File: config.mk
export PLATFORM = asap7
export DESIGN_NAME = traffic_phase_ctrl_flat
export DESIGN_NICKNAME = d
export VERILOG_FILES = /design/src/rtl/traffic_pkg.sv /design/src/rtl/traffic_phase_ctrl_if.sv /design/src/rtl/phase_timer.sv /design/src/rtl/traffic_phase_ctrl.sv /design/src/flat_wrapper.sv
export SDC_FILE = /design/constraint.sdc
export NUM_CORES = 1
export LEC_CHECK = 0
export BUFFER_PORTS_ARGS = -buffer_cell BUFx2_ASAP7_75t_R
export CORE_MARGIN = 1
export CORE_UTILIZATION = 55
export CORNER = BC
export DETAILED_ROUTE_END_ITERATION = 12
export PLACE_DENSITY_LB_ADDON = 0.1
export REMOVE_ABC_BUFFERS = 1
export SLEW_MARGIN = 20
export SYNTH_ARGS = -nofsm -noshare
export SYNTH_HDL_FRONTEND = slang
export SYNTH_SLANG_ARGS = --single-unit
export TNS_END_PERCENT = 1
File: constraint.sdc
# times in ps, capacitances in fF
create_clock -name clk -period 590 [get_ports clk]
set_clock_uncertainty 5 [all_clocks]
set_input_delay 29.5 -clock clk [delete_from_list [all_inputs] [get_ports clk]]
set_output_delay 29.5 -clock clk [all_outputs]
set_load 1 [all_outputs]
File: src/rtl/traffic_pkg.sv
// Shared types, default timing and the round-robin phase picker for the
// N-phase traffic controller.
package traffic_pkg;

  // Controller states.
  typedef enum logic [2:0] {
    IDLE   = 3'd0,
    GREEN  = 3'd1,
    YELLOW = 3'd2,
    ALLRED = 3'd3,
    FLASH  = 3'd4
  } state_t;

  // Default geometry and durations (clk cycles).
  localparam int DEF_NUM_PHASE = 2;
  localparam int DEF_TMR_W     = 8;
  localparam int DEF_GREEN_T   = 20;
  localparam int DEF_YELLOW_T  = 4;
  localparam int DEF_ALLRED_T  = 2;
  localparam int DEF_FLASH_T   = 8;

  // The picker works on a fixed-size demand vector; NUM_PHASE must not exceed MAX_PHASE.
  localparam int MAX_PW    = 5;
  localparam int MAX_PHASE = 1 << MAX_PW;

  // First demanded phase after cur (cur+1, cur+2, ... wrapping at n-1, cur itself
  // last). With no demand at all the result is simply cur+1 modulo n. Wrap is an
  // explicit compare so non-power-of-two phase counts behave correctly.
  function automatic logic [MAX_PW-1:0] next_phase(
    input logic [MAX_PW-1:0]    cur,
    input logic [MAX_PHASE-1:0] req,
    input int                   n
  );
    logic [MAX_PW-1:0] last;
    logic [MAX_PW-1:0] idx;
    logic [MAX_PW-1:0] res;
    logic              found;
    last  = MAX_PW'(n - 1);
    res   = (cur == last) ? '0 : cur + 1'b1;
    idx   = cur;
    found = 1'b0;
    for (int k = 0; k < MAX_PHASE; k++) begin
      if (k < n) begin
        idx = (idx == last) ? '0 : idx + 1'b1;
        if (!found && req[idx]) begin
          res   = idx;
          found = 1'b1;
        end
      end
    end
    return res;
  endfunction

endpackage

File: src/rtl/traffic_phase_ctrl_if.sv
// Run/flash/demand inputs and lamp/status outputs of the traffic controller.
interface traffic_phase_ctrl_if #(
  parameter int NUM_PHASE = 2
);
  localparam int PW = (NUM_PHASE > 1) ? $clog2(NUM_PHASE) : 1;

  logic                 start;
  logic                 flash;
  logic [NUM_PHASE-1:0] req;
  logic [NUM_PHASE-1:0] r;
  logic [NUM_PHASE-1:0] g;
  logic [NUM_PHASE-1:0] y;
  logic [PW-1:0]        phase;
  logic                 busy;

  // Supervisor / detector side.
  modport master (
    output start, flash, req,
    input  r, g, y, phase, busy
  );

  // Controller side.
  modport slave (
    input  start, flash, req,
    output r, g, y, phase, busy
  );
endinterface

File: src/rtl/phase_timer.sv
// Loadable saturating down counter with a registered "count is zero" flag.
// Load wins over enable; the flag always tracks the stored count.
module phase_timer #(
  parameter int TMR_W = 8
) (
  input  logic             clk,
  input  logic             reset,
  input  logic             load,
  input  logic [TMR_W-1:0] load_val,
  input  logic             enable,
  output logic             zero
);
  logic [TMR_W-1:0] count_reg;
  logic             zero_reg;

  // Load, or count down and stop at zero, keeping the zero flag in step.
  always_ff @(posedge clk) begin
    if (reset) begin
      count_reg <= '0;
      zero_reg  <= 1'b1;
    end else if (load) begin
      count_reg <= load_val;
      zero_reg  <= (load_val == '0);
    end else if (enable && (count_reg != '0)) begin
      count_reg <= count_reg - 1'b1;
      zero_reg  <= (count_reg == TMR_W'(1));
    end
  end

  assign zero = zero_reg;
endmodule

File: src/rtl/traffic_phase_ctrl.sv
// N-phase traffic-light controller: round-robin green/yellow/all-red
// sequencing with rest-in-green and a flashing-yellow fault mode.
// Lamps, phase and busy are all registered and change on the same edge
// as the state.
module traffic_phase_ctrl
  import traffic_pkg::*;
#(
  parameter int NUM_PHASE = DEF_NUM_PHASE,
  parameter int TMR_W     = DEF_TMR_W,
  parameter int GREEN_T   = DEF_GREEN_T,
  parameter int YELLOW_T  = DEF_YELLOW_T,
  parameter int ALLRED_T  = DEF_ALLRED_T,
  parameter int FLASH_T   = DEF_FLASH_T
) (
  input  logic               clk,
  input  logic               reset,
  traffic_phase_ctrl_if.slave bus
);
  localparam int PW = (NUM_PHASE > 1) ? $clog2(NUM_PHASE) : 1;

  // Timer loads are DUR-1 so each state lasts exactly DUR cycles.
  localparam logic [TMR_W-1:0] GREEN_LD  = TMR_W'(GREEN_T - 1);
  localparam logic [TMR_W-1:0] YELLOW_LD = TMR_W'(YELLOW_T - 1);
  localparam logic [TMR_W-1:0] ALLRED_LD = TMR_W'(ALLRED_T - 1);
  localparam logic [TMR_W-1:0] FLASH_LD  = TMR_W'(FLASH_T - 1);

  state_t               state_reg, state_next;
  logic [PW-1:0]        phase_reg, phase_next, phase_rr;
  logic                 blink_reg, blink_next;
  logic                 busy_reg, busy_next;
  logic [NUM_PHASE-1:0] r_reg, g_reg, y_reg;
  logic [NUM_PHASE-1:0] r_next, g_next, y_next;
  logic [NUM_PHASE-1:0] own_oh, own_next_oh;

  logic                 tmr_load, tmr_zero;
  logic [TMR_W-1:0]     tmr_val;
  logic                 blk_load, blk_zero, blk_en;
  logic [TMR_W-1:0]     blk_val;

  // Phase-duration timer.
  phase_timer #(.TMR_W(TMR_W)) u_state_tmr (
    .clk      (clk),
    .reset    (reset),
    .load     (tmr_load),
    .load_val (tmr_val),
    .enable   (1'b1),
    .zero     (tmr_zero)
  );

  // Blink half-period divider, only running while flashing.
  phase_timer #(.TMR_W(TMR_W)) u_blink_tmr (
    .clk      (clk),
    .reset    (reset),
    .load     (blk_load),
    .load_val (blk_val),
    .enable   (blk_en),
    .zero     (blk_zero)
  );

  assign blk_en   = (state_reg == FLASH);
  assign phase_rr = PW'(next_phase(MAX_PW'(phase_reg), MAX_PHASE'(bus.req), NUM_PHASE));

  // Per-phase decode of the current owner and of the next lamp pattern.
  for (genvar gi = 0; gi < NUM_PHASE; gi++) begin : g_lamp
    assign own_oh[gi]      = (phase_reg == PW'(gi));
    assign own_next_oh[gi] = (phase_next == PW'(gi));
    assign g_next[gi]      = (state_next == GREEN) && own_next_oh[gi];
    assign y_next[gi]      = ((state_next == YELLOW) && own_next_oh[gi]) ||
                             ((state_next == FLASH) && blink_next);
    assign r_next[gi]      = (state_next != FLASH) && !g_next[gi] && !y_next[gi];
  end

  assign busy_next = (state_next != IDLE);

  // Next-state, next-phase and timer-load decisions; flash overrides everything.
  always_comb begin
    state_next = state_reg;
    phase_next = phase_reg;
    blink_next = blink_reg;
    tmr_load   = 1'b0;
    tmr_val    = '0;
    blk_load   = 1'b0;
    blk_val    = FLASH_LD;
    if (bus.flash) begin
      state_next = FLASH;
      if (state_reg != FLASH) begin
        blink_next = 1'b1;
        blk_load   = 1'b1;
      end else if (blk_zero) begin
        blink_next = !blink_reg;
        blk_load   = 1'b1;
      end
    end else begin
      case (state_reg)
        IDLE: begin
          if (bus.start) begin
            state_next = GREEN;
            tmr_load   = 1'b1;
            tmr_val    = GREEN_LD;
          end
        end
        GREEN: begin
          // Rest in green until another phase asks for service.
          if (tmr_zero && ((bus.req & ~own_oh) != '0)) begin
            state_next = YELLOW;
            tmr_load   = 1'b1;
            tmr_val    = YELLOW_LD;
          end
        end
        YELLOW: begin
          if (tmr_zero) begin
            state_next = ALLRED;
            tmr_load   = 1'b1;
            tmr_val    = ALLRED_LD;
          end
        end
        ALLRED: begin
          // Run enable is only looked at here, so a cycle always completes.
          if (tmr_zero) begin
            if (!bus.start) begin
              state_next = IDLE;
            end else begin
              state_next = GREEN;
              phase_next = phase_rr;
              tmr_load   = 1'b1;
              tmr_val    = GREEN_LD;
            end
          end
        end
        FLASH: begin
          // Leaving flash always restarts through a full clearance interval.
          state_next = ALLRED;
          tmr_load   = 1'b1;
          tmr_val    = ALLRED_LD;
        end
        default: begin
          state_next = IDLE;
        end
      endcase
    end
  end

  // State and registered outputs.
  always_ff @(posedge clk) begin
    if (reset) begin
      state_reg <= IDLE;
      phase_reg <= '0;
      blink_reg <= 1'b0;
      busy_reg  <= 1'b0;
      r_reg     <= '1;
      g_reg     <= '0;
      y_reg     <= '0;
    end else begin
      state_reg <= state_next;
      phase_reg <= phase_next;
      blink_reg <= blink_next;
      busy_reg  <= busy_next;
      r_reg     <= r_next;
      g_reg     <= g_next;
      y_reg     <= y_next;
    end
  end

  assign bus.r     = r_reg;
  assign bus.g     = g_reg;
  assign bus.y     = y_reg;
  assign bus.phase = phase_reg;
  assign bus.busy  = busy_reg;
endmodule

File: src/flat_wrapper.sv
// flat-port wrapper written by rule: the top's interface ports become plain ports
module traffic_phase_ctrl_flat import traffic_pkg::*;
#(
  parameter int NUM_PHASE = DEF_NUM_PHASE,
  parameter int TMR_W     = DEF_TMR_W,
  parameter int GREEN_T   = DEF_GREEN_T,
  parameter int YELLOW_T  = DEF_YELLOW_T,
  parameter int ALLRED_T  = DEF_ALLRED_T,
  parameter int FLASH_T   = DEF_FLASH_T
)
  (clk, reset, bus_start, bus_flash, bus_req, bus_r, bus_g, bus_y, bus_phase, bus_busy);
  traffic_phase_ctrl_if #(.NUM_PHASE(NUM_PHASE)) bus_i ();
  input  logic clk;
  input  logic reset;
  input wire logic [$bits(bus_i.start)-1:0] bus_start;
  input wire logic [$bits(bus_i.flash)-1:0] bus_flash;
  input wire logic [$bits(bus_i.req)-1:0] bus_req;
  output wire logic [$bits(bus_i.r)-1:0] bus_r;
  output wire logic [$bits(bus_i.g)-1:0] bus_g;
  output wire logic [$bits(bus_i.y)-1:0] bus_y;
  output wire logic [$bits(bus_i.phase)-1:0] bus_phase;
  output wire logic [$bits(bus_i.busy)-1:0] bus_busy;
  assign bus_i.start = bus_start;
  assign bus_i.flash = bus_flash;
  assign bus_i.req = bus_req;
  assign bus_r = bus_i.r;
  assign bus_g = bus_i.g;
  assign bus_y = bus_i.y;
  assign bus_phase = bus_i.phase;
  assign bus_busy = bus_i.busy;
  traffic_phase_ctrl #(.NUM_PHASE(NUM_PHASE), .TMR_W(TMR_W), .GREEN_T(GREEN_T), .YELLOW_T(YELLOW_T), .ALLRED_T(ALLRED_T), .FLASH_T(FLASH_T)) u_core (.clk(clk), .reset(reset), .bus(bus_i));
endmodule
======== Word level (Yosys, flattened, before mapping) ========
Cells that the tools add are included.
Widths: inputs -> output; s select.
word-level totals
  register bits after elaboration ......... 30
  bits of input ports ..................... 6
  logic and storage cells ................. 108
  output and inout port bits .............. 8
operators by class
  eq/ne operators ......................... 12
  multiplexer cells ....................... 45
  order comparisons ....................... 2
  bitwise logic cells ..................... 4
  add/sub/neg operators ................... 4
  reductions and logical operators ........ 29
operators by type and width
  cell                 count
  $pmux 8 s5           1
  $mux 1               25
  $mux 8               3
  $mux 3               7
  $eq 8x1->1 const B   2
  $reduce_bool 8->1    2
  $sub 8x1->8 const B  2
  $mux 5               3
  $pmux 3 s5           1
  $logic_and 1x1->1    12
  $lt 5x6->1 const B   2
  $bmux 1 s5           2
  $eq 3x2->1 const B   3
  $logic_not 8->1      1
  $eq 3x1->1 const B   2
  $eq 3x3->1 const B   2
  $logic_not 1->1      6
  $ne 3x3->1 const B   2
  $reduce_bool 2->1    3
  $add 5x1->5 const B  1
  $eq 5x1->1 const B   1
  $pmux 1 s5           1
  $mux 2               2
  $logic_not 3->1      1
  other kinds (7)      9

======== Longest topological paths before layout ========
Gate-level depths: netlist of the first run.
  depth after elaboration ................. 17
  depth in mapped cells ................... 7
  gate-level depth less buffers ........... 6

======== Hierarchy ========
Synthesis of the first run repeated with hierarchy kept, for this count alone.
second synthesis, totals
  cells, all modules ...................... 238
  area total of the unflattened synthesis .. 28.621 µm²
by module, submodules not included
  module              area each (µm²)  times used  cells each  sequential area each (µm²)
  phase_timer         8.981            2           75          2.624
  traffic_phase_ctrl  10.658           1           88          3.499

======== Least setup slack after synthesis of the first run ========
No wires, ideal clock.
  kind .................................... flip-flop to flip-flop
  start point ............................. reg u_core.state_reg[2]
  end point ............................... reg u_core.u_blink_tmr.count_reg[6]
  path buffers ............................ 0
  cell stages (with the launch flop) ...... 7
  period minus slack after synthesis ...... 205.8 ps
  data arrival time ....................... 185.8 ps
  data required time ...................... 570.0 ps
  library setup time ...................... 15.0 ps
  path slack .............................. 384.2 ps
  cells stage by stage .................... DFFHQNx1 INVx2 AND5x1 AND4x2 AND3x1 XNOR2x1 AND2x2
on the way
  cells in the longest elaborated chain, start to end .. 4
  elaborated cells on any way between the ends .. 6
ends and longest elaborated chain
  element                    RTL line                   RTL
  start: declaration         traffic_phase_ctrl.sv:27   state_t state_reg, state_next;
  start signal: assignment   traffic_phase_ctrl.sv:154  state_reg <= state_next;
  $ne 3x3->1                 traffic_phase_ctrl.sv:86   if (state_reg != FLASH) begin
  $mux 1                     traffic_phase_ctrl.sv:86
  $mux 1                     traffic_phase_ctrl.sv:84   if (bus.flash) begin
  $reduce_or 2->1 (no line)  --
  end signal: assignment     phase_timer.sv:22          count_reg <= load_val;
  end signal: assignment     phase_timer.sv:25          count_reg <= count_reg - 1'b1;
  end: declaration           phase_timer.sv:13          logic [TMR_W-1:0] count_reg;
Parallel ways exist; a longest one is shown, timed or not.
A chain may end at the register's enable or synchronous reset.

======== Final worst setup path of the first run ========
Same ends and word-level chain as after synthesis.

==> impl_metrics.csv, run 1 <==
group,metric,value,unit
status,status,"finished clean",
cells_and_area,fin_cells,233,
synthesis,synthArstFlopShare,0,
placed_design,io_buffers,13,
clock_tree,clkTransAtPathRegs,19,ps
critical_path,required,613,ps
synthesis,dominantRegCellSynth,"DFFHQNx1",
clock_tree,clock_latency,36,ps
global_routing,grt_pass1_wl,595,µm
global_routing,groute.usage.overall,0.0670,
global_routing,grt_pass1_vias,1413,
clock_tree,cts_sinks,30,
timing,maxSlewViolCount,0,
clock_tree,post_cts.repair.setup_buffers,0,
placed_design,post-dp-hpwl,275,µm
die,core_area,39.2,µm²
timing,fmax,4740,MHz
drt,avgRoutedWirePerCell,1.47,µm
worst_hold_path,worst_hold_startpoint,"reset",
critical_path,critPathCapture,"u_core.u_blink_tmr.count_reg[6]",
timing,grt_setup_unrepaired,"false",
drt,drcViolationCount,0,
drt,vias_per_cell,6.18,
synthesis,yosysSeqAreaShare,0.389,
critical_path,timing.rr.end,"u_core.u_blink_tmr.count_reg[6]",
synthesis,syn_area_per_cell,0.129,µm²
clock_tree,clock_path_buffers,2,
critical_path,path_class,"register to register",
critical_path,r2r_start,"u_core.state_reg[2]",
synthesis,syn_area,22.5,µm²
placed_design,dp.cells,226,
clock_tree,cts_resized,0,
critical_path,startpoint_type,"register",
critical_path,ff2ff_setup_slack,379,ps
job,max_cap_violations,0,
clock_tree,numCtsBuffers,5,
global_routing,overflow,0,
placed_design,place.gp.congestion,0.483,
critical_path,cp-startpoint,"u_core.state_reg[2]",
timing,finalSetupTns,0,ps
synthesis,syn_inst,174,
critical_path,crit_arrival,234,ps
clock_tree,hold_buffers,0,
die,io_pins,14,
clock_tree,cts-htree-levels,2,
placed_design,dpl_worst_slack,377,ps
die,die-area,70.4,µm²
clock_tree,cts-root-buf,"BUFx2",
timing,fin_crit_sh,0.358,
cells_and_area,drive_above_1_share,0.358,
critical_path,crit_fanout,6,
drt,drtPass1Iterations,3,
drt,ant_nets,0,
synthesis,synth_warnings,1,
die,die_w,8.39,µm
die,die_y,8.39,µm
cells_and_area,diodes,0,
timing,fin_ws,379,ps
timing,slew_headroom,0.823,
die,rows,23,
clock_tree,cts_tree,"built",
die,start_util,0.573,
timing,hold_viol,0,
timing,tightest_slew,56.7,ps
drt,routed_wl,343,µm
timing,setup_viol,0,
power_and_ir_drop,peakVddDrop,3260,µV
cells_and_area,fillers,225,
timing,layout_min_cycle_time,211,ps
global_routing,grt_max_degree,12,
drt,vias,1439,
power_and_ir_drop,leakage,14.8,nW
power_and_ir_drop,power.density,9920,nW/µm²
drt,drt_iter0_drc,10,
cells_and_area,area_growth,8.82,%
synthesis,ys_ff_latch,30,
synthesis,ys_types,31,
critical_path,worstSetupEndpointType,"register",
cells_and_area,nNetsFinal,193,
worst_hold_path,hp-class,"input pin to register",
critical_path,r2r_cells,6,
[worst min path at each step]
stage                                                 end  slack, ps  cells after the start
after floorplan           u_core.u_state_tmr.count_reg[0]         19                      1
after global placement    u_core.u_blink_tmr.count_reg[7]         37                      2
after detailed placement  u_core.u_blink_tmr.count_reg[7]         38                      1
after CTS                 u_core.u_state_tmr.count_reg[0]          2                      2
after global routing      u_core.u_state_tmr.count_reg[0]        0.7                      2
final                     u_core.u_state_tmr.count_reg[0]          2                      2
[where the power goes]
group	total, W	switching (W)	internal, W
Clock	0.0000399	0.0000242	0.0000157
Sequential	0.000111	0.0000159	0.0000952
Combinational	0.0000914	0.0000425	0.0000489
[per-stage QoR]
step	utilization	power [W]	hold WS (ps)	cell area, µm²
after detailed placement	0.610	0.000206	38.2	23.9
after CTS	0.623	0.000244	2.09	24.5
after floorplan	-	0.000195	19.2	21.7
after global placement	0.610	0.000204	36.9	23.9
final	0.623	0.000242	2.23	24.5
after global routing	0.623	0.000250	0.712	24.5
[synthesized netlist by cell type (5+ instances only)]
cell type | count | share of area
AND3x1 | 9 | 0.035
AO21x1 | 11 | 0.043
AND2x2 | 15 | 0.058
NAND2x1 | 8 | 0.031
INVx1 | 23 | 0.045
OR3x1 | 6 | 0.023
XNOR2x2 | 6 | 0.043
OA211x2 | 5 | 0.026
OA21x2 | 9 | 0.041
NOR2x1 | 9 | 0.035
AOI21x1 | 12 | 0.062
DFFHQNx1 | 30 | 0.39
[layer usage]
metal | wire length (µm) | vias to the layer above | global-route usage
M3 | 175 | 47 | 0.140
M5 | 11 | 0 | 0.0258
M6 | 0 | 0 | 0
M7 | 0 | - | 0
M2 | 133 | 770 | 0.135
M4 | 22 | 15 | 0.0258
M1 | - | 607 | -
[cells in the final DEF (no fill, tap or decap), drive strengths merged]
master,synthesis,layout
AOI211,2,2
OAI22,1,1
NAND2,8,8
DFFHQN,30,30
OA211,5,5
AND5,4,4
OA22,1,1
OR3,7,7
AO21,11,11
OR4,2,2
XNOR2,7,7
OAI21,1,1
AND4,2,2
AND3,9,9
NOR2,9,9
BUF,7,20
AND2,16,16
OA21,9,9
XOR2,1,1
AOI21,12,12
INV,24,24
AO32,2,2
OR2,4,4
[layout make-up]
type                    count  area, µm²  share of cell area
multi-input cells         113       11.8               0.484
inverters                  24       1.06              0.0435
flip-flops and latches     30       8.75               0.358
well taps                  46       1.34              0.0549
clock buffers               7      0.510              0.0209
repair buffers             13      0.948              0.0388
[logic make-up (layout without fill, tap and decap cells)]
logic type | count (synthesis) | in the layout | synth area share
buffers and inverters | 31 | 44 | 0.0837
AOI/OAI and AO/OA | 44 | 44 | 0.217
and+or+nand+nor | 61 | 61 | 0.252
DFF | 30 | 30 | 0.389
xor gates and xnor gates | 8 | 8 | 0.0578
[critical path: stages (launching register included)]
cell,delay (ps)
DFFHQNx1,51
INVx2,19
AND5x1,35
AND4x2,32
AND3x1,26
XNOR2x1,17
AND2x2,16
No activity file was read; power rests on OpenSTA's default activity.
==> inputs of run 2 (changes only) <==
Settings changed: ABC_AREA set to 1.
Clock period 590 ps to 200 ps, I/O delays scaled along.
==> impl_metrics.csv, run 2 <==
group,metric,value,unit
die,rows,25,
cells_and_area,area_growth,16.8,%
die,die-area,78.3,µm²
timing,fmax,5170,MHz
critical_path,crit_chain,"BUFx3 -> NOR3x1 -> AND2x2 -> AOI21x1 -> BUFx3 -> NAND3x1 -> AOI21x1 -> BUFx2",
drt,drcViolationCount,0,
drt,wl_m4,20,µm
synthesis,ys_types,32,
die,start_util,0.562,
timing,layout_min_cycle_time,194,ps
critical_path,crit_arrival,221,ps
synthesis,synth_largest_area_cell,"DFFHQNx1",
placed_design,post-dp-hpwl,305,µm
placed_design,dp.cells,275,
clock_tree,numCtsBuffers,5,
drt,wl_m2,145,µm
timing,grt_setup_unrepaired,"false",
die,die_y,8.85,µm
clock_tree,clkTransAtPathRegs,23,ps
status,status,"finished clean",
power_and_ir_drop,leakage,18.2,nW
die,die_w,8.85,µm
placed_design,io_buffers,13,
job,max_cap_violations,0,
critical_path,cpPeakStageDelay,47,ps
power_and_ir_drop,power.density,30900,nW/µm²
drt,vias_per_cell,5.75,
clock_tree,cts-root-buf,"BUFx2",
drt,routed_wl,377,µm
drt,avgRoutedWirePerCell,1.31,µm
synthesis,synth_top_area_share,0.339,
worst_hold_path,hold-path-endpoint,"u_core.u_blink_tmr.zero",
critical_path,path_class,"register to register",
cells_and_area,fillers,258,
synthesis,ys_top_cells_by_count,"DFFHQNx1, INVx1, NAND2x1",
cells_and_area,fin_cells,288,
worst_hold_path,min_path_cells,5,
timing,hold_viol,0,
global_routing,grt_max_degree,11,
placed_design,place.gp.congestion,0.533,
cells_and_area,nNetsFinal,243,
timing,finalSetupTns,0,ps
drt,drt_iter0_drc,5,
timing,setup_viol,0,
critical_path,ff2ff_setup_slack,6,ps
global_routing,overflow,0,
synthesis,synth_warnings,1,
worst_hold_path,worst_hold_startpoint,"reset",
synthesis,yosysSeqAreaShare,0.339,
clock_tree,clock_latency,36,ps
clock_tree,clock_path_buffers,2,
placed_design,dpl_worst_slack,4.78,ps
die,io_pins,14,
synthesis,syn_area_per_cell,0.125,µm²
die,core_area,45.9,µm²
synthesis,syn_area,25.8,µm²
critical_path,critPathTopFamily,"buffers and inverters",
timing,fin_ws,6.45,ps
critical_path,r2r_cells,8,
global_routing,groute.usage.overall,0.0645,
synthesis,dominantRegCellSynth,"DFFHQNx1",
timing,fin_crit_sh,0.968,
critical_path,worst-path-buf-inv,3,
critical_path,required,227,ps
synthesis,syn_inst,206,
critical_path,worstSetupEndpointType,"register",
timing,tightest_slew,53.3,ps
critical_path,startpoint_type,"register",
synthesis,ys_ff_latch,30,
global_routing,grt_pass1_wl,645,µm
clock_tree,cts_tree,"built",
drt,vias,1657,
drt,m3_wirelength,200,µm
critical_path,timing.rr.end,"u_core.bus.y[1]",
drt,drtPass1Iterations,3,
timing,maxSlewViolCount,0,
global_routing,grt_pass1_vias,1613,
drt,ant_nets,0,
critical_path,crit_slowest_cell,"DFFHQNx1",
critical_path,r2r_start,"u_core.state_reg[0]",
cells_and_area,final_cell_mix,"INVx1, DFFHQNx1, NAND2x1, BUFx2, AOI21x1",
critical_path,crit_fanout,5,
cells_and_area,drive_above_1_share,0.319,
worst_hold_path,hp-class,"input pin to register",
clock_tree,cts-htree-levels,2,
synthesis,synthArstFlopShare,0,
timing,slew_headroom,0.833,
clock_tree,cts_sinks,30,
cells_and_area,final_common_cell,"INVx1",
synthesis,synth.area.top_cells,"DFFHQNx1, AOI21x1, NAND2x1",
cells_and_area,diodes,0,
power_and_ir_drop,peakVddDrop,8730,µV
## run 2: cell types whose count changed after synthesis, sizes merged, moves of 3 or more
cell | previous run | this run
NAND2 | 8 | 28
INV | 24 | 36
AOI21 | 12 | 20
NOR2 | 9 | 17
OAI21 | 1 | 9
NAND3 | 0 | 7
OA21 | 9 | 3
OR3 | 7 | 1
OA211 | 5 | 0
XNOR2 | 7 | 2
AND2 | 16 | 12
NOR3 | 0 | 4
AND5 | 4 | 1
AO21 | 11 | 8
## run 2: per-stage QoR
step / total power [W] / area (µm²) / util / hold slack [ps]
after floorplan: 0.000649 / 25.1 / - / -0.266
after global placement: 0.000706 / 28.6 / 0.622 / 26.4
after detailed placement: 0.000712 / 28.6 / 0.622 / 27.0
after CTS: 0.000937 / 30.1 / 0.655 / 5.79
after global routing: 0.000959 / 30.2 / 0.657 / 6.89
final: 0.000933 / 30.2 / 0.657 / 6.16
## run 2: worst max-delay path by stage
stage | slack (ps) | to | from | depth (start not counted)
after floorplan | 5 | u_core.bus.g[1] | u_core.state_reg[2] | 7
after global placement | 7 | u_core.u_state_tmr.count_reg[3] | u_core.state_reg[0] | 8
after detailed placement | 5 | u_core.u_state_tmr.count_reg[3] | u_core.state_reg[0] | 8
after CTS | 5 | u_core.u_state_tmr.count_reg[4] | u_core.state_reg[0] | 9
after global routing | 0.08 | u_core.u_state_tmr.count_reg[2] | u_core.state_reg[0] | 7
final | 6 | u_core.bus.y[1] | u_core.state_reg[0] | 8
## run 2: what timing repair did
item,CTS,global route
setup endpoints to repair,0,5
endpoints found under the hold margin,9,0
hold buffers,5,0
setup buffers,0,0
resized for setup,0,2
## run 2: area by class of cell
| cell class | instances | area, µm² | share of cell area |
|---|---|---|---|
| clock buffers | 8 | 1.15 | 0.0382 |
| multi-input cells | 134 | 14.7 | 0.488 |
| well taps | 50 | 1.46 | 0.0484 |
| flip-flops and latches | 30 | 8.76 | 0.291 |
| repair buffers | 30 | 2.36 | 0.0783 |
| inverters | 36 | 1.71 | 0.0566 |
## run 2: worst register-to-register path: stages (launching register included)
cell,delay [ps]
DFFHQNx1,47
BUFx3,22
NOR3x1,21
AND2x2,23
AOI21x1,18
BUFx3,21
NAND3x1,9
AOI21x1,10
BUFx2,15
## run 2: power breakdown
part,total (W),switching [W],internal (W)
sequential,0.000317,0.0000286,0.000289
combinational,0.000389,0.000206,0.000183
clock,0.000227,0.0000815,0.000145
total,0.000933,0.000317,0.000616
## run 2: cell families (layout without fill, tap and decap cells)
group	Yosys count	after routing	share of synthesized area
DFF	30	30	0.339
xor gates and xnor gates	3	3	0.0186
adders and majority gates	1	1	0.00508
buffers and inverters	42	74	0.0932
and+or+nand+nor	85	85	0.338
AOI/OAI and AO/OA	45	45	0.206
## run 2: layer usage
layer	track usage	part of all wire	up-vias
M7	0	0	-
M3	0.142	0.53	47
M6	0	0	0
M2	0.125	0.38	876
M4	0.0213	0.053	15
M1	-	-	719
M5	0.0223	0.029	0
==> inputs of run 3 (changes only) <==
Settings changed: PLACE_DENSITY set to 0.74, PLACE_DENSITY_LB_ADDON 0.1 to unset, REMOVE_ABC_BUFFERS 1 to unset.
==> impl_metrics.csv, run 3 (synthesized netlist as in run 2, its figures left out) <==
group,metric,value,unit
die,io_pins,14,
critical_path,crit_fanout,6,
power_and_ir_drop,power.density,29400,nW/µm²
critical_path,crit_chain,"BUFx3 -> NAND2x1 -> NOR2x1 -> AOI21x1 -> NAND2x1 -> NOR2x2 -> NAND2x2 -> OAI21x1 -> OAI21x1",
cells_and_area,utilization,0.650,
timing,fmax,5150,MHz
timing,fin_ws,5.73,ps
critical_path,crit_arrival,216,ps
die,start_util,0.562,
placed_design,dpl_worst_slack,1.26,ps
cells_and_area,final_common_cell,"INVx1",
worst_hold_path,worst_hold_startpoint,"bus_flash",
clock_tree,cts-htree-levels,2,
cells_and_area,multi_input_area,14.7,µm²
timing,setup_viol,0,
timing,hold_viol,0,
drt,vias_per_cell,5.85,
drt,drcViolationCount,0,
power_and_ir_drop,peakVddDrop,6420,µV
die,die-area,78.3,µm²
drt,avgRoutedWirePerCell,1.42,µm
die,die_w,8.85,µm
global_routing,use_m2,0.135,
global_routing,groute.usage.overall,0.0716,
cells_and_area,final_cell_mix,"INVx1, DFFHQNx1, NAND2x1, BUFx2, AOI21x1",
clock_tree,clock_path_buffers,2,
cells_and_area,nNetsFinal,243,
timing,maxSlewViolCount,0,
timing,slew_headroom,0.855,
placed_design,io_buffers,13,
clock_tree,cts_sinks,30,
drt,drt_iter0_drc,21,
timing,finalSetupTns,0,ps
global_routing,top_usage_layer,"M3",
critical_path,cp-startpoint,"u_core.state_reg[0]",
status,status,"finished clean",
clock_tree,clkTransAtPathRegs,22,ps
timing,fin_crit_sh,0.971,
drt,routed_wl,409,µm
global_routing,use_m4,0.0240,
global_routing,overflow,0,
cells_and_area,register_area,8.78,µm²
global_routing,grt_util_m3,0.161,
die,die_y,8.85,µm
global_routing,grt_max_degree,14,
critical_path,critPathTopFamily,"simple AND/OR/NAND/NOR gates",
cells_and_area,diodes,0,
critical_path,startpoint_type,"register",
critical_path,crit_slowest_cell,"DFFHQNx2",
global_routing,grt_pass1_vias,1717,
critical_path,required,222,ps
synthesis,syn-num-nets,212,
cells_and_area,fillers,254,
placed_design,place.gp.congestion,0.528,
critical_path,ff2ff_setup_slack,6,ps
drt,vias,1685,
critical_path,worst-path-buf-inv,1,
die,core_area,45.9,µm²
clock_tree,clock_latency,37,ps
power_and_ir_drop,leakage,17.9,nW
critical_path,r2r_start,"u_core.state_reg[0]",
critical_path,worstSetupEndpointType,"register",
placed_design,post-dp-hpwl,318,µm
critical_path,cpPeakStageDelay,53,ps
timing,layout_min_cycle_time,194,ps
critical_path,path_class,"register to register",
global_routing,grt_pass1_wl,711,µm
clock_tree,cts_tree,"built",
clock_tree,cts-root-buf,"BUFx2",
job,max_cap_violations,0,
worst_hold_path,hp-class,"input pin to register",
cells_and_area,area_growth,15.6,%
timing,tightest_slew,46.3,ps
drt,ant_nets,0,
timing,grt_setup_unrepaired,"false",
clock_tree,numCtsBuffers,5,
clock_tree,post_cts.repair.setup_buffers,0,
cells_and_area,drive_above_1_share,0.324,
drt,drtPass1Iterations,2,
die,rows,25,
run 3: power breakdown:
| group | total [W] | internal, W | leakage [nW] | switching [W] |
|---|---|---|---|---|
| Clock | 0.000168 | 0.0000855 | 0.576 | 0.0000823 |
| Combinational | 0.000395 | 0.000186 | 12.5 | 0.000208 |
| Sequential | 0.000316 | 0.000289 | 4.87 | 0.0000268 |
run 3: path summary, 6_finish.rpt:
kind / cells after the start / endpoint
max: 9 / u_core.bus.r[0]
min: 3 / u_core.bus.y[0]
max reg2reg: 9 / u_core.bus.r[0]
min reg2reg: 1 / u_core.u_blink_tmr.count_reg[7]
run 3: timing repair:
item | CTS | global route
gates resized for setup | 0 | 3
endpoints found under the setup margin | 0 | 3
hold endpoints to repair | 9 | 0
hold buffers | 3 | 0
run 3: metal layers:
layer,vias to the layer above,wire [µm]
M3,44,220
M2,910,152
M4,12,25
M5,0,11
M1,719,-
M6,0,0
M7,-,0
run 3: stage by stage:
step | cells | power [W] | hold WS (ps) | instance area (µm²)
3_5_place_dp | 277 | 0.000716 | 26.5 | 28.7
4_1_cts | 288 | 0.000879 | 2.04 | 29.7
2_1_floorplan | 206 | 0.000656 | 23.4 | 25.8
5_1_grt | 288 | 0.000903 | 2.25 | 29.8
3_3_place_gp | 277 | 0.000710 | 26.4 | 28.7
6_report | 288 | 0.000878 | 2.49 | 29.8
run 3: worst reg2reg max path, delay by kind of cell (launching register included):
family	cells	stage delay, ps
flip-flops	1	53
AND/OR/NAND/NOR	5	75
AO/OA/AOI/OAI	3	32
buffers and inverters	1	20
run 3: area by class of cell:
| cell class | instances | share of cell area |
|---|---|---|
| Clock buffer | 8 | 0.0264 |
| Inverter | 36 | 0.0572 |
| Multi-Input combinational cell | 134 | 0.493 |
| Sequential cell | 30 | 0.294 |
| Tap cell | 50 | 0.0489 |
| Timing Repair Buffer | 30 | 0.0802 |
